$ cat src/rtl/fifo_pkg.sv
// rtl/fifo_pkg.sv - shared async FIFO constants and clog2 helper
//
// Purpose : constants common to rd_logic, wr_logic and the read-side FWFT stage.
// Contents: FIFO_DATA_WIDTH  default word width
//           ADDR_WIDTH       FIFO memory address width
//           PTR_WIDTH        FIFO gray/binary pointer width (address + wrap bit)
//           clog2()          ceiling log2, usable in parameter/port declarations
package fifo_pkg;

   localparam int FIFO_DATA_WIDTH = 8;
   localparam int ADDR_WIDTH      = 4;
   localparam int PTR_WIDTH       = 5;

   // Smallest r with 2**r >= value; clog2(1) = 0.
   function automatic int clog2(input int value);
      int r;
      r = 0;
      while ((1 << r) < value) begin
         r = r + 1;
      end
      return r;
   endfunction

endpackage

$ cat src/rtl/fifo_rd_fwft.sv
// rtl/fifo_rd_fwft.sv - read-side first-word-fall-through output stage
//
// Purpose : turns the FIFO rd_en/empty port (sync memory, data one cycle after an
//           accepted read) into a valid/ready stream, prefetching into a small
//           register buffer so the head word is presented without a request.
// Ports   : rd_clk      read-domain clock
//           rd_rst      asynchronous active-high reset
//           fifo_empty  rd_logic empty flag
//           fifo_rd_en  read request to rd_logic / memory
//           fifo_rdata  memory data, valid the cycle after an accepted fifo_rd_en
//           m_valid     head word available
//           m_data      head word (0 while m_valid=0)
//           m_ready     downstream accept; transfer = m_valid & m_ready
//           buf_level   words currently held in the output buffer
module fifo_rd_fwft
   import fifo_pkg::*;
#(
   parameter int DATA_WIDTH = FIFO_DATA_WIDTH,
   parameter int OUT_DEPTH  = 3
) (
   input  logic                               rd_clk,
   input  logic                               rd_rst,
   input  logic                               fifo_empty,
   output logic                               fifo_rd_en,
   input  logic [DATA_WIDTH-1:0]              fifo_rdata,
   output logic                               m_valid,
   output logic [DATA_WIDTH-1:0]              m_data,
   input  logic                               m_ready,
   output logic [clog2(OUT_DEPTH+1)-1:0]      buf_level
);

   localparam int LVL_W = clog2(OUT_DEPTH + 1);
   localparam int PTR_W = clog2(OUT_DEPTH);
   localparam int OCC_W = LVL_W + 1;

   logic [DATA_WIDTH-1:0] r_slot [OUT_DEPTH];
   logic [PTR_W-1:0]      r_head;
   logic [PTR_W-1:0]      r_tail;
   logic [LVL_W-1:0]      r_level;
   logic                  r_inflight;

   logic                  w_push;
   logic                  w_pop;
   logic [OCC_W-1:0]      w_occupied;

   // Explicit wrap so OUT_DEPTH need not be a power of two.
   function automatic logic [PTR_W-1:0] ptr_inc(input logic [PTR_W-1:0] p);
      return (p == PTR_W'(OUT_DEPTH - 1)) ? '0 : p + PTR_W'(1);
   endfunction

   // Credit check counts the word already requested but not yet landed, so a
   // push can never find the buffer full. Only registered state and fifo_empty
   // feed the request; m_ready has no combinational path to fifo_rd_en.
   assign w_occupied = OCC_W'(r_level) + OCC_W'(r_inflight);
   assign fifo_rd_en = ~fifo_empty & ~rd_rst & (w_occupied < OCC_W'(OUT_DEPTH));

   assign m_valid    = (r_level != '0);
   assign m_data     = m_valid ? r_slot[r_head] : '0;
   assign buf_level  = r_level;

   assign w_push     = r_inflight;
   assign w_pop      = m_valid & m_ready;

   always_ff @(posedge rd_clk or posedge rd_rst) begin
      if (rd_rst) begin
         r_head     <= '0;
         r_tail     <= '0;
         r_level    <= '0;
         r_inflight <= 1'b0;
      end else begin
         r_inflight <= fifo_rd_en;
         if (w_push) begin
            r_tail <= ptr_inc(r_tail);
         end
         if (w_pop) begin
            r_head <= ptr_inc(r_head);
         end
         r_level <= r_level + LVL_W'(w_push) - LVL_W'(w_pop);
      end
   end

   // Data slots carry no reset; a word in flight at reset is dropped because
   // r_inflight is cleared.
   always_ff @(posedge rd_clk) begin
      if (w_push) begin
         r_slot[r_tail] <= fifo_rdata;
      end
   end

   a_no_overflow: assert property (@(posedge rd_clk) disable iff (rd_rst)
      !(w_push && (r_level == LVL_W'(OUT_DEPTH))));

endmodule

$ cat config.mk
export PLATFORM = ihp-sg13g2
export DESIGN_NAME = fifo_rd_fwft
export DESIGN_NICKNAME = d
export VERILOG_FILES = /design/src/rtl/fifo_pkg.sv /design/src/rtl/fifo_rd_fwft.sv
export SDC_FILE = /design/constraint.sdc
export NUM_CORES = 1
export LEC_CHECK = 0
export ABC_AREA = 1
export BUFFER_PORTS_ARGS = -buffer_cell sg13g2_buf_2
export CORE_ASPECT_RATIO = 0.9
export CORE_MARGIN = 25
export CORE_UTILIZATION = 50
export CTS_CLUSTER_SIZE = 8
export DETAILED_ROUTE_END_ITERATION = 10
export PLACE_DENSITY_LB_ADDON = 0.12
export SYNTH_ARGS = -nofsm -noshare
export SYNTH_HDL_FRONTEND = slang
export SYNTH_SLANG_ARGS = --single-unit
$ cat constraint.sdc
create_clock -name rd_clk -period 1 [get_ports rd_clk]
set_clock_uncertainty 0.1 [all_clocks]
set_input_delay 0.1 -clock rd_clk [delete_from_list [all_inputs] [get_ports rd_clk]]
set_output_delay 0.1 -clock rd_clk [all_outputs]
set_load 0.02 [all_outputs]
-- Word level (Yosys, flattened, before mapping)
Memory sizes are Yosys's and may differ from the RTL's.
Index checks and enable logic that the tools add are counted.
- bits in read-only memories: 0
- bits in latches: 0
- logic and storage cells: 24
- bits in writable memories: 24
- register bits: 7
- memories kept: 1
- memory list (name ; depth ; bits a word ; read ports ; clocked after Yosys merged registers in ; write ports ; line ; text):
    r_slot ; 3 ; 8 ; 1 ; 0 ; 1 ; fifo_rd_fwft.sv:36 ; logic [DATA_WIDTH-1:0] r_slot [OUT_DEPTH];
- magnitude comparators: 1
- equal/unequal tests: 2
- reduce and logical (&&, ||, !) cells: 1
- shifts and indexed selects: 0
- bitwise operators: 5
- div/mod/pow operators: 0
- add/sub/neg operators: 5
- $mul: 0
- multiplexer cells: 5
- operators by type and width (operator ; number):
    $mux 8 ; 1
    $add 2x1->2 const B ; 2
    $eq 2x2->1 const B ; 2
    $mux 2 ; 2
    $add 2x1->3 ; 1
    $and 1x1->1 ; 3
    $lt 3x2->1 const B ; 1
    $add 2x1->2 ; 1
    $mux 1 ; 2
    $not 1->1 ; 2
    $reduce_bool 2->1 ; 1
    $sub 2x1->2 ; 1

-- Longest topological paths before layout
Gate-level depths: netlist of run 1.
- depth in word-level cells: 3
- depth in mapped cells: 7
- mapped depth without buffers: 7

-- Worst setup path before layout of run 1
OpenSTA, ideal clock, no wires.
- path type: reg2reg
- start point: register r_level[0] (netlist: buf_level[0])
- end point: register r_inflight
- library setup time: 0.207 ns
- data arrival time: 0.637 ns
- required time: 0.693 ns
- setup slack: 0.056 ns
- period minus slack after synthesis: 0.944 ns
- cell stages (with the launch flop): 4
- cells stage by stage: dfrbpq_1 inv_1 a21oi_1 nor3_1
- longest elaborated chain between the ends: 3
- ends and longest elaborated chain (what ; line ; text):
    start, declared ; fifo_rd_fwft.sv:39 ; logic [LVL_W-1:0] r_level;
    start signal, assigned ; fifo_rd_fwft.sv:78 ; r_level <= r_level + LVL_W'(w_push) - LVL_W'(w_pop);
    $add 2x1->3 ; fifo_rd_fwft.sv:54 ; assign w_occupied = OCC_W'(r_level) + OCC_W'(r_inflight);
    $lt 3x2->1 ; fifo_rd_fwft.sv:55 ; assign fifo_rd_en = ~fifo_empty & ~rd_rst & (w_occupied < OCC_W'(OUT_DEPTH));
    $and 1x1->1 ; fifo_rd_fwft.sv:55 ;
    net fifo_rd_en ; fifo_rd_fwft.sv:24 ; output logic fifo_rd_en,
    end signal, assigned ; fifo_rd_fwft.sv:71 ; r_inflight <= fifo_rd_en;
    end, declared ; fifo_rd_fwft.sv:40 ; logic r_inflight;
The timed path passes the listed nets, and every way through them passes these cells.
A chain may end at the register's enable or synchronous reset.

-- Final worst setup path of run 1
- start point: register r_head[0]
- end point: output m_data[0]
- longest elaborated chain between the ends: 2
- ends and longest elaborated chain (what ; line ; text):
    start, declared ; fifo_rd_fwft.sv:37 ; logic [PTR_W-1:0] r_head;
    start signal, assigned ; fifo_rd_fwft.sv:76 ; r_head <= ptr_inc(r_head);
    $mem_v2 3x8 ; -- ;
    $mux 8 ; fifo_rd_fwft.sv:58 ; assign m_data = m_valid ? r_slot[r_head] : '0;
    end, declared ; fifo_rd_fwft.sv:27 ; output logic [DATA_WIDTH-1:0] m_data,
Every way passes these cells.

==> impl_metrics.tcl, run 1 <==
set metrics [dict create \
    nets 269 \
    power_density_nw_per_um2 1460 \
    maxSlewHeadroom_pct 91.3 \
    cts_buffers 9 \
    cap_violations 0 \
    synthMuxAreaShare_pct 0.665 \
    drv_fanout 0 \
    clk_path_buf_depth 2 \
    viasPerCell 5.30 \
    post_synth_num_cell_types 21 \
    crit_fanout 5 \
    netlist.top_cell.by_area "dfrbpq_1" \
    grt_pass1_wl_mm 8.11 \
    drtIter0Drc 82 \
    wirelength_mm 5.36 \
    hold_path_class "input port to flop" \
    min_from "fifo_rdata[4]" \
    yosys_warnings 1 \
    grt_max_degree 9 \
    synth_comb_area_leader "simple AND/OR/NAND/NOR gates" \
    yosys.area_share.simple_pct 18.3 \
    syn_area_per_cell_sq_um 16.8 \
    clock.fmax_mhz 896 \
    cts-root-buf "buf_4" \
    cp-end-kind "output port" \
    cts.sinks 31 \
    ff2ff_path_depth 5 \
    instances_no_fill 256 \
    syn2layout_area_growth_pct 33.7 \
    synthTopCellsByArea "dfrbpq_1 (56%), nand2_1 (10%), o21ai_1 (9.3%)" \
    synthesis.area_sq_um 2730 \
    fin_crit_ns 1.12 \
    rsz0062_at_grt "true" \
    placementRows 18 \
    gp_congestion 0.480 \
    die_w_microns 128 \
    pwr-share-seq_pct 51.5 \
    cts_tree "built" \
    first_pass_iters 4 \
    cts_max_level 3 \
    drc 0 \
    die_h_microns 120 \
    p_leak_nw 127 \
    violations "negative setup slack" \
    power_mw 5.33 \
    pwr-share-comb_pct 37.0 \
    p_int_mw 3.76 \
    setup_viol 9 \
    p_clk_share_pct 11.5 \
    die_area_sq_um 15300 \
    grt_pass1_vias 1346 \
    dpl.hpwl_mm 3.75 \
    arrival_ns 0.92 \
    buffer_ports.inserted 23 \
    n_tap_cell 0 \
    routedWlPerCell_microns 20.9 \
    clock_latency_ns 0.21 \
    whs_endpoint "r_slot[2][4]" \
    reg2reg_from "buf_level[0]" \
    worst_pin_slew_ns 0.217 \
    synth_compound_area_share_pct 15.2 \
    status "complete, but fails checks" \
    mostFrequentLayoutCell "nand2_1" \
    placed_cells 214 \
    r2r-end "r_head[1]" \
    setup_ws_ns -0.116 \
    ys_seq_elements 31 \
    final.setup.tns_ns -0.887 \
    synth.top_cell.area_share_pct 55.7 \
    irDropWorstVdd_v 0.0108 \
    path_class "flop to output port" \
    critPathRequiredTime_ns 0.80 \
    post-route-period-util_pct 112 \
    hold_depth 3 \
    path_clk_slew_ns 0.04 \
    io_pins 24 \
    slew_viol_final 0 \
    drive_gt1_share_pct 27.0 \
    num_vias 1357 \
    syn_inst 162 \
    rrSetupSlack_ns 0.01 \
    initial_core_util_pct 51.9 \
    seq_area_frac_synth_pct 55.7 \
    synthXorXnorAreaFrac_pct 0 \
    critPathLaunchType "flop" \
    coreArea_sq_um 5260 \
    diodes 0 \
    switching_share_pct 29.4 \
    power_switching_mw 1.57 \
    hold_viol 0 \
    ant_nets 0 \
    final_util_pct 69.3 \
    antenna_found_initial 0 \
    grt-ovfl-total 0 \
    grt_use_total_pct 4.83 \
    final_cell_mix "nand2_1 (35), buf_2 (29), o21ai_1 (28)" \
]
==> stage by stage <==
step	cell area (sq um)	hold slack [ns]	setup WS [ns]
after floorplan	2890	0.116	0.0556
after global placement	3040	0.136	0.0681
after detailed placement	3040	0.143	0.0322
after CTS	3410	0.000352	-0.144
after global routing	3650	0.00871	-0.201
final	3650	0.0108	-0.116
==> cell families after synthesis <==
logic type,count (synthesis)
multiplexers,1
buffers and inverters,25
AND/OR/NAND/NOR,61
AO/OA/AOI/OAI,43
other,1
flip-flops,31
==> power by group through the flow <==
stage                     clock network (mW)  logic [mW]  registers (mW)
after floorplan                            0        1.05            2.68
after global placement                     0        1.45            2.73
after detailed placement                   0        1.48            2.74
after CTS                              0.627        1.62            2.74
after global routing                   0.672        2.18            2.80
final                                  0.610        1.97            2.74
==> cell usage after synthesis <==
library cell / number
buf_8: 5
nand4_1: 1
nor2_2: 3
buf_4: 4
mux2_1: 1
a21oi_1: 7
nor2_1: 6
and2_1: 3
dfrbpq_1: 31
nand2_1: 38
inv_4: 1
o21ai_1: 28
nor3_2: 2
tiehi: 1
inv_1: 15
nand3_1: 4
a221oi_1: 3
a22oi_1: 5
nor2b_2: 1
nor2b_1: 1
nor3_1: 2
==> critical path, stage by stage (launching register included) <==
cell      delay, ns
dfrbpq_2       0.20
inv_2          0.03
nor2_2         0.09
buf_8          0.10
a22oi_1        0.07
a21oi_2        0.11
buf_8          0.10
==> final cells by class <==
type                       instances  area (sq um)
multi-input combinational        105           978
clock buffer                       9           131
clock inverter                     1          5.44
inverter                          16           109
fill                             248          1610
sequential                        31          1530
tie                               24           174
timing repair buffer              70           720
==> worst max path at each step <==
stage          cells past startpoint      endpoint         start
6_report                           6     m_data[0]     r_head[0]
5_1_grt                            5     m_data[3]     r_head[1]
4_1_cts                            6     m_data[4]     r_head[0]
3_5_place_dp                       7  buf_level[1]  buf_level[0]
3_3_place_gp                       6     m_data[4]     r_head[0]
2_1_floorplan                      3    r_inflight  buf_level[0]
==> state kept, by name, indices dropped and copies added, names as in the netlist <==
| name | count |
|---|---|
| buf_level | 2 |
| r_slot | 24 |
| r_head | 2 |
| r_inflight | 1 |
| r_tail | 2 |
==> per-layer routing <==
layer	GRT usage, %	part of all wire [%]	vias up	wire, microns
Metal5	0	0.41	-	22
Metal4	0	3.5	4	189
Metal3	7.68	41	34	2220
Metal2	12.1	55	597	2930
Metal1	-	-	722	-
==> timing repair <==
item                       in CTS  in global routing
pin swaps                       7                 10
gates resized for setup        11                 18
setup endpoints to repair       9                 30
hold endpoints to repair       12                  0
setup buffers                   8                 17
hold buffers                    7                  0
Power figures use the tool's default switching activity.
==> run 2, diff against run 1 <==
- CORE_UTILIZATION: 50 -> 32
==> run 2 against run 1 <==
- the flow still finishes with violations (negative setup slack)
- die area grew 32%
- critical endpoint is now m_data[6]
- highest routed layer is now Metal4
- maximum frequency grew 0.44%
- wire length grew 3.9%
- final area shrank 2.2%
- final cell count shrank 3.1%
- total power shrank 3.7%
- global-route usage shrank 0.91 points
- sequential share of layout area grew 0.96 points
- first-iteration DRC count grew 33%
- non-clock buffer count shrank 8
- clock-buffer cell count is the same
- hold slack gained 0.11 ns
==> impl_metrics.tcl, run 2 (synthesis results as in run 1) <==
set metrics [dict create \
    critPathRequiredTime_ns 0.80 \
    hold_viol 0 \
    drive_gt1_share_pct 26.6 \
    grt_pass1_wl_mm 8.60 \
    io_pins 24 \
    setup_viol 8 \
    path_cells "nor2_2, buf_8, and2_1, a221oi_1, nor2_1, buf_2" \
    rsz0062_at_grt "true" \
    violations "negative setup slack" \
    clock.fmax_mhz 900 \
    clock_latency_ns 0.22 \
    initial_core_util_pct 34.0 \
    worst_pin_slew_ns 0.212 \
    p_clk_share_pct 12.2 \
    irDropWorstVdd_v 0.00805 \
    mostFrequentLayoutCell "nand2_1" \
    slew_viol_final 0 \
    hold_path_class "input port to flop" \
    grt-ovfl-total 0 \
    critPathLaunchType "flop" \
    cpMaxStageDelayCell "dfrbpq_2" \
    wirelength_mm 5.57 \
    nets 261 \
    setup_ws_ns -0.111 \
    diodes 0 \
    pwr-share-seq_pct 53.2 \
    buffer_ports.inserted 23 \
    num_vias 1309 \
    path_class "flop to output port" \
    path_clk_slew_ns 0.04 \
    crit_family "simple AND/OR/NAND/NOR gates" \
    drv_fanout 0 \
    cts_tree "built" \
    path_buf_inv 2 \
    gp_congestion 0.477 \
    p_int_mw 3.62 \
    routedWlPerCell_microns 22.5 \
    final_cell_mix "nand2_1 (38), buf_2 (32), o21ai_1 (28)" \
    arrival_ns 0.91 \
    cts_buffers 9 \
    placementRows 22 \
    power_density_nw_per_um2 1440 \
    power_mw 5.13 \
    die_area_sq_um 20300 \
    die_h_microns 138 \
    clk_path_buf_depth 2 \
    cts.sinks 31 \
    crit_fanout 5 \
    cts-root-buf "buf_4" \
    cpPeakStageDelay_ns 0.20 \
    status "complete, but fails checks" \
    viasPerCell 5.28 \
    grt_pass1_vias 1339 \
    switching_share_pct 29.4 \
    cp-end-kind "output port" \
    grt_use_total_pct 3.92 \
    drc 0 \
    syn2layout_area_growth_pct 30.7 \
    fin_crit_ns 1.11 \
    power_switching_mw 1.51 \
    maxSlewHeadroom_pct 91.5 \
    drtIter0Drc 109 \
    post-route-period-util_pct 111 \
    grt_max_degree 9 \
    coreArea_sq_um 8020 \
    p_leak_nw 293 \
    cap_violations 0 \
    first_pass_iters 4 \
    largest-register "r_slot" \
    die_w_microns 147 \
    dpl.hpwl_mm 4.11 \
    final.setup.tns_ns -0.726 \
    pwr-share-comb_pct 34.5 \
    n_tap_cell 0 \
    largest_reg_flops 24 \
    cts_max_level 3 \
    antenna_found_initial 0 \
    ant_nets 0 \
]
-- run 2: final cells by class --
cell class	instances	area, sq um
fill	520	4460
sequential	31	1530
multi-input combinational	105	945
timing repair buffer	62	675
tie	24	174
clock buffer	9	131
inverter	16	105
clock inverter	1	5.44
-- run 2: final timing paths --
check	start	end	slack [ns]	cells past startpoint
worst max register to register	r_inflight	buf_level[1]	0.01	7
worst max-delay path	r_head[1]	m_data[6]	-0.11	6
worst min-delay path	m_ready	buf_level[1]	0.12	5
max in group asynchronous	rd_rst	r_tail[0]	0.61	2
worst min register to register	r_slot[0][5]	r_slot[0][5]	0.19	2
min in group asynchronous	rd_rst	buf_level[0]	0.16	2
-- run 2: repair_timing --
| action | CTS | global route |
|---|---|---|
| hold endpoints to repair | 24 | 0 |
| setup endpoints to repair | 11 | 28 |
| hold buffers | 8 | 0 |
| setup buffers | 13 | 5 |
| gates resized for setup | 16 | 8 |
| pin swaps | 10 | 8 |
-- run 2: power by group through the flow --
stage / clock network, mW / logic (mW) / registers, mW
floorplan: 0 / 1.05 / 2.68
global placement: 0 / 1.51 / 2.72
detailed placement: 0 / 1.56 / 2.73
CTS: 0.650 / 1.75 / 2.73
global route: 0.701 / 1.98 / 2.77
finish: 0.626 / 1.77 / 2.73
-- run 2: through the flow --
| stage | hold WS, ns | std cells | utilization, % | cell area, sq um | setup slack (ns) |
|---|---|---|---|---|---|
| final | 0.123 | 248 | 44.4 | 3560 | -0.111 |
| after global routing | 0.120 | 248 | 44.4 | 3560 | -0.200 |
| after CTS | 0.0759 | 244 | 43.7 | 3510 | -0.143 |
| after detailed placement | 0.139 | 213 | 38.2 | 3060 | 0.0177 |
| after global placement | 0.145 | 213 | 38.2 | 3060 | 0.0455 |
| after floorplan | 0.116 | 185 | - | 2890 | 0.0556 |
-- run 2: routing by layer --
| metal | GRT usage [%] | routed length [microns] | up-vias |
|---|---|---|---|
| Metal1 | - | - | 707 |
| Metal3 | 6.05 | 2450 | 14 |
| Metal2 | 10.1 | 3030 | 588 |
| Metal5 | 0 | 0 | - |
| Metal4 | 0 | 93 | 0 |
-- run 2: worst register-to-register path, delay by kind of cell (launching register included) --
family / cells / stage delay [ns]
DFF: 1 / 0.20
and+or+nand+nor: 4 / 0.37
buffers and inverters: 3 / 0.20
==> run 3, diff against run 2 <==
==> constraint.sdc (replaced) <==
create_clock -name rd_clk -period 1 [get_ports rd_clk]
set_clock_uncertainty 0.1 [all_clocks]
set_input_delay 0.05 -clock rd_clk [delete_from_list [all_inputs] [get_ports rd_clk]]
set_output_delay 0.05 -clock rd_clk [all_outputs]
set_load 0.02 [all_outputs]
==> run 3 against run 2 <==
- the run still ends with negative setup slack unresolved
- worst setup slack gained 0.036 ns
- non-clock buffer count is 2 lower
- final area rose by 1.7%
- critical path depth shrank 1
- final cell count is 0.81% lower
- maximum frequency up 3.3%
- via count fell by 0.69%
- die area unchanged
- clock-buffer cell count stayed put
- sequential cell count unchanged
- utilization up 0.75 points
==> impl_metrics.tcl, run 3 (synthesis results as in run 1) <==
set metrics [dict create \
    status "complete, but fails checks" \
    violations "negative setup slack" \
    fin_hold_ws_ns 0.0908 \
    n_tap_cell 0 \
    crit_start "r_head[0]" \
    seqCellArea_sq_um 1530 \
    placementRows 22 \
    arrival_ns 0.93 \
    drtIter0Drc 62 \
    grt_use_total_pct 3.75 \
    placed_cells 214 \
    cts_buffers 9 \
    path_class "flop to output port" \
    power_density_nw_per_um2 1460 \
    coreArea_sq_um 8020 \
    instances_no_fill 246 \
    hold_viol 0 \
    drv_fanout 0 \
    drive_gt1_share_pct 28.9 \
    die_h_microns 138 \
    path_clk_slew_ns 0.04 \
    grt_max_degree 9 \
    mostFrequentLayoutCell "nand2_1" \
    min_from "m_ready" \
    gp_congestion 0.473 \
    final_cell_mix "nand2_1 (34), o21ai_1 (28), dfrbpq_1 (27), buf_2 (27), tiehi (24)" \
    power_mw 5.28 \
    final.setup.tns_ns -0.424 \
    initial_core_util_pct 34.0 \
    antenna_found_initial 0 \
    cts_tree "built" \
    drc 0 \
    rsz0062_at_grt "true" \
    clk_path_buf_depth 2 \
    largest_reg_flops 24 \
    dpl.hpwl_mm 3.98 \
    crit_fanout 6 \
    wirelength_mm 5.35 \
    p_leak_nw 295 \
    cts_max_level 3 \
    multiInputGateArea_sq_um 982 \
    critPathLaunchType "flop" \
    num_vias 1300 \
    grt-ovfl-total 0 \
    clock.fmax_mhz 930 \
    syn2layout_area_growth_pct 32.9 \
    hold_path_class "input port to flop" \
    die_area_sq_um 20300 \
    diodes 0 \
    cp-end-kind "output port" \
    grt_pass1_vias 1286 \
    fillers 503 \
    routedWlPerCell_microns 21.7 \
    fin_crit_ns 1.08 \
    cts-root-buf "buf_4" \
    final_util_pct 45.2 \
    setup_viol 8 \
    nets 259 \
    die_w_microns 147 \
    slew_viol_final 0 \
    worst_pin_slew_ns 0.210 \
    maxSlewHeadroom_pct 91.6 \
    reg2reg_from "buf_level[1]" \
    irDropWorstVdd_v 0.0106 \
    largest-register "r_slot" \
    setup_ws_ns -0.0755 \
    post-route-period-util_pct 108 \
    cts.sinks 31 \
    viasPerCell 5.28 \
    first_pass_iters 4 \
    buffer_ports.inserted 23 \
    ant_nets 0 \
    critPathRequiredTime_ns 0.85 \
    clock_latency_ns 0.22 \
    cap_violations 0 \
    io_pins 24 \
    grt_pass1_wl_mm 8.16 \
]
[run 3: cell types whose count changed in the layout (fill, tap and decap cells not counted), sizes merged]
cell and change:
buf -4, dlygate4sd3 +2
[run 3: per-stage QoR]
| stage | area [sq um] | setup slack, ns |
|---|---|---|
| floorplan | 2890 | 0.0556 |
| global placement | 3050 | 0.0446 |
| detailed placement | 3050 | 0.00220 |
| CTS | 3460 | -0.0820 |
| global route | 3620 | -0.179 |
| finish | 3620 | -0.0755 |
[run 3: critical path: stages (launching register included)]
cell and delay, ns:
dfrbpq_2 0.20, nor2_2 0.12, buf_2 0.13, nand2_1 0.07, a21oi_2 0.08, buf_2 0.11
[run 3: repair_timing]
item                                   4_1_cts  5_1_grt
hold buffers                                10        0
setup buffers                                6        6
pin swaps                                   10        7
endpoints found under the hold margin       25        0
setup endpoints to repair                   10       34
gates resized for setup                     15       21
[run 3: per-layer routing]
| layer | vias up | wire, microns | GRT usage (%) |
|---|---|---|---|
| Metal1 | 703 | - | - |
| Metal2 | 581 | 2860 | 9.32 |
| Metal3 | 16 | 2440 | 6.01 |
| Metal4 | 0 | 48 | 0 |
| Metal5 | - | 0 | 0 |
[run 3: report_power, final]
part	internal (mW)	total (mW)	switching [mW]
logic	0.893	1.91	1.02
registers	2.50	2.74	0.239
clock network	0.331	0.629	0.297
[run 3: final cells by class]
cell class | count | area share, %
sequential | 31 | 42.1
clock inverter | 1 | 0.150
tie | 24 | 4.81
inverter | 16 | 2.90
clock buffer | 9 | 3.61
timing repair buffer | 60 | 19.3
multi-input combinational | 105 | 27.1
[run 3: path summary, 6_finish.rpt]
path | endpoint | cells after the start | slack, ns
setup / recovery | m_data[3] | 5 | -0.08
hold / removal | buf_level[1] | 5 | 0.09
setup reg to reg | buf_level[1] | 8 | 0
hold reg to reg | r_slot[1][0] | 2 | 0.19
max in group asynchronous | buf_level[1] | 3 | 0.28
min in group asynchronous | buf_level[0] | 3 | 0.50
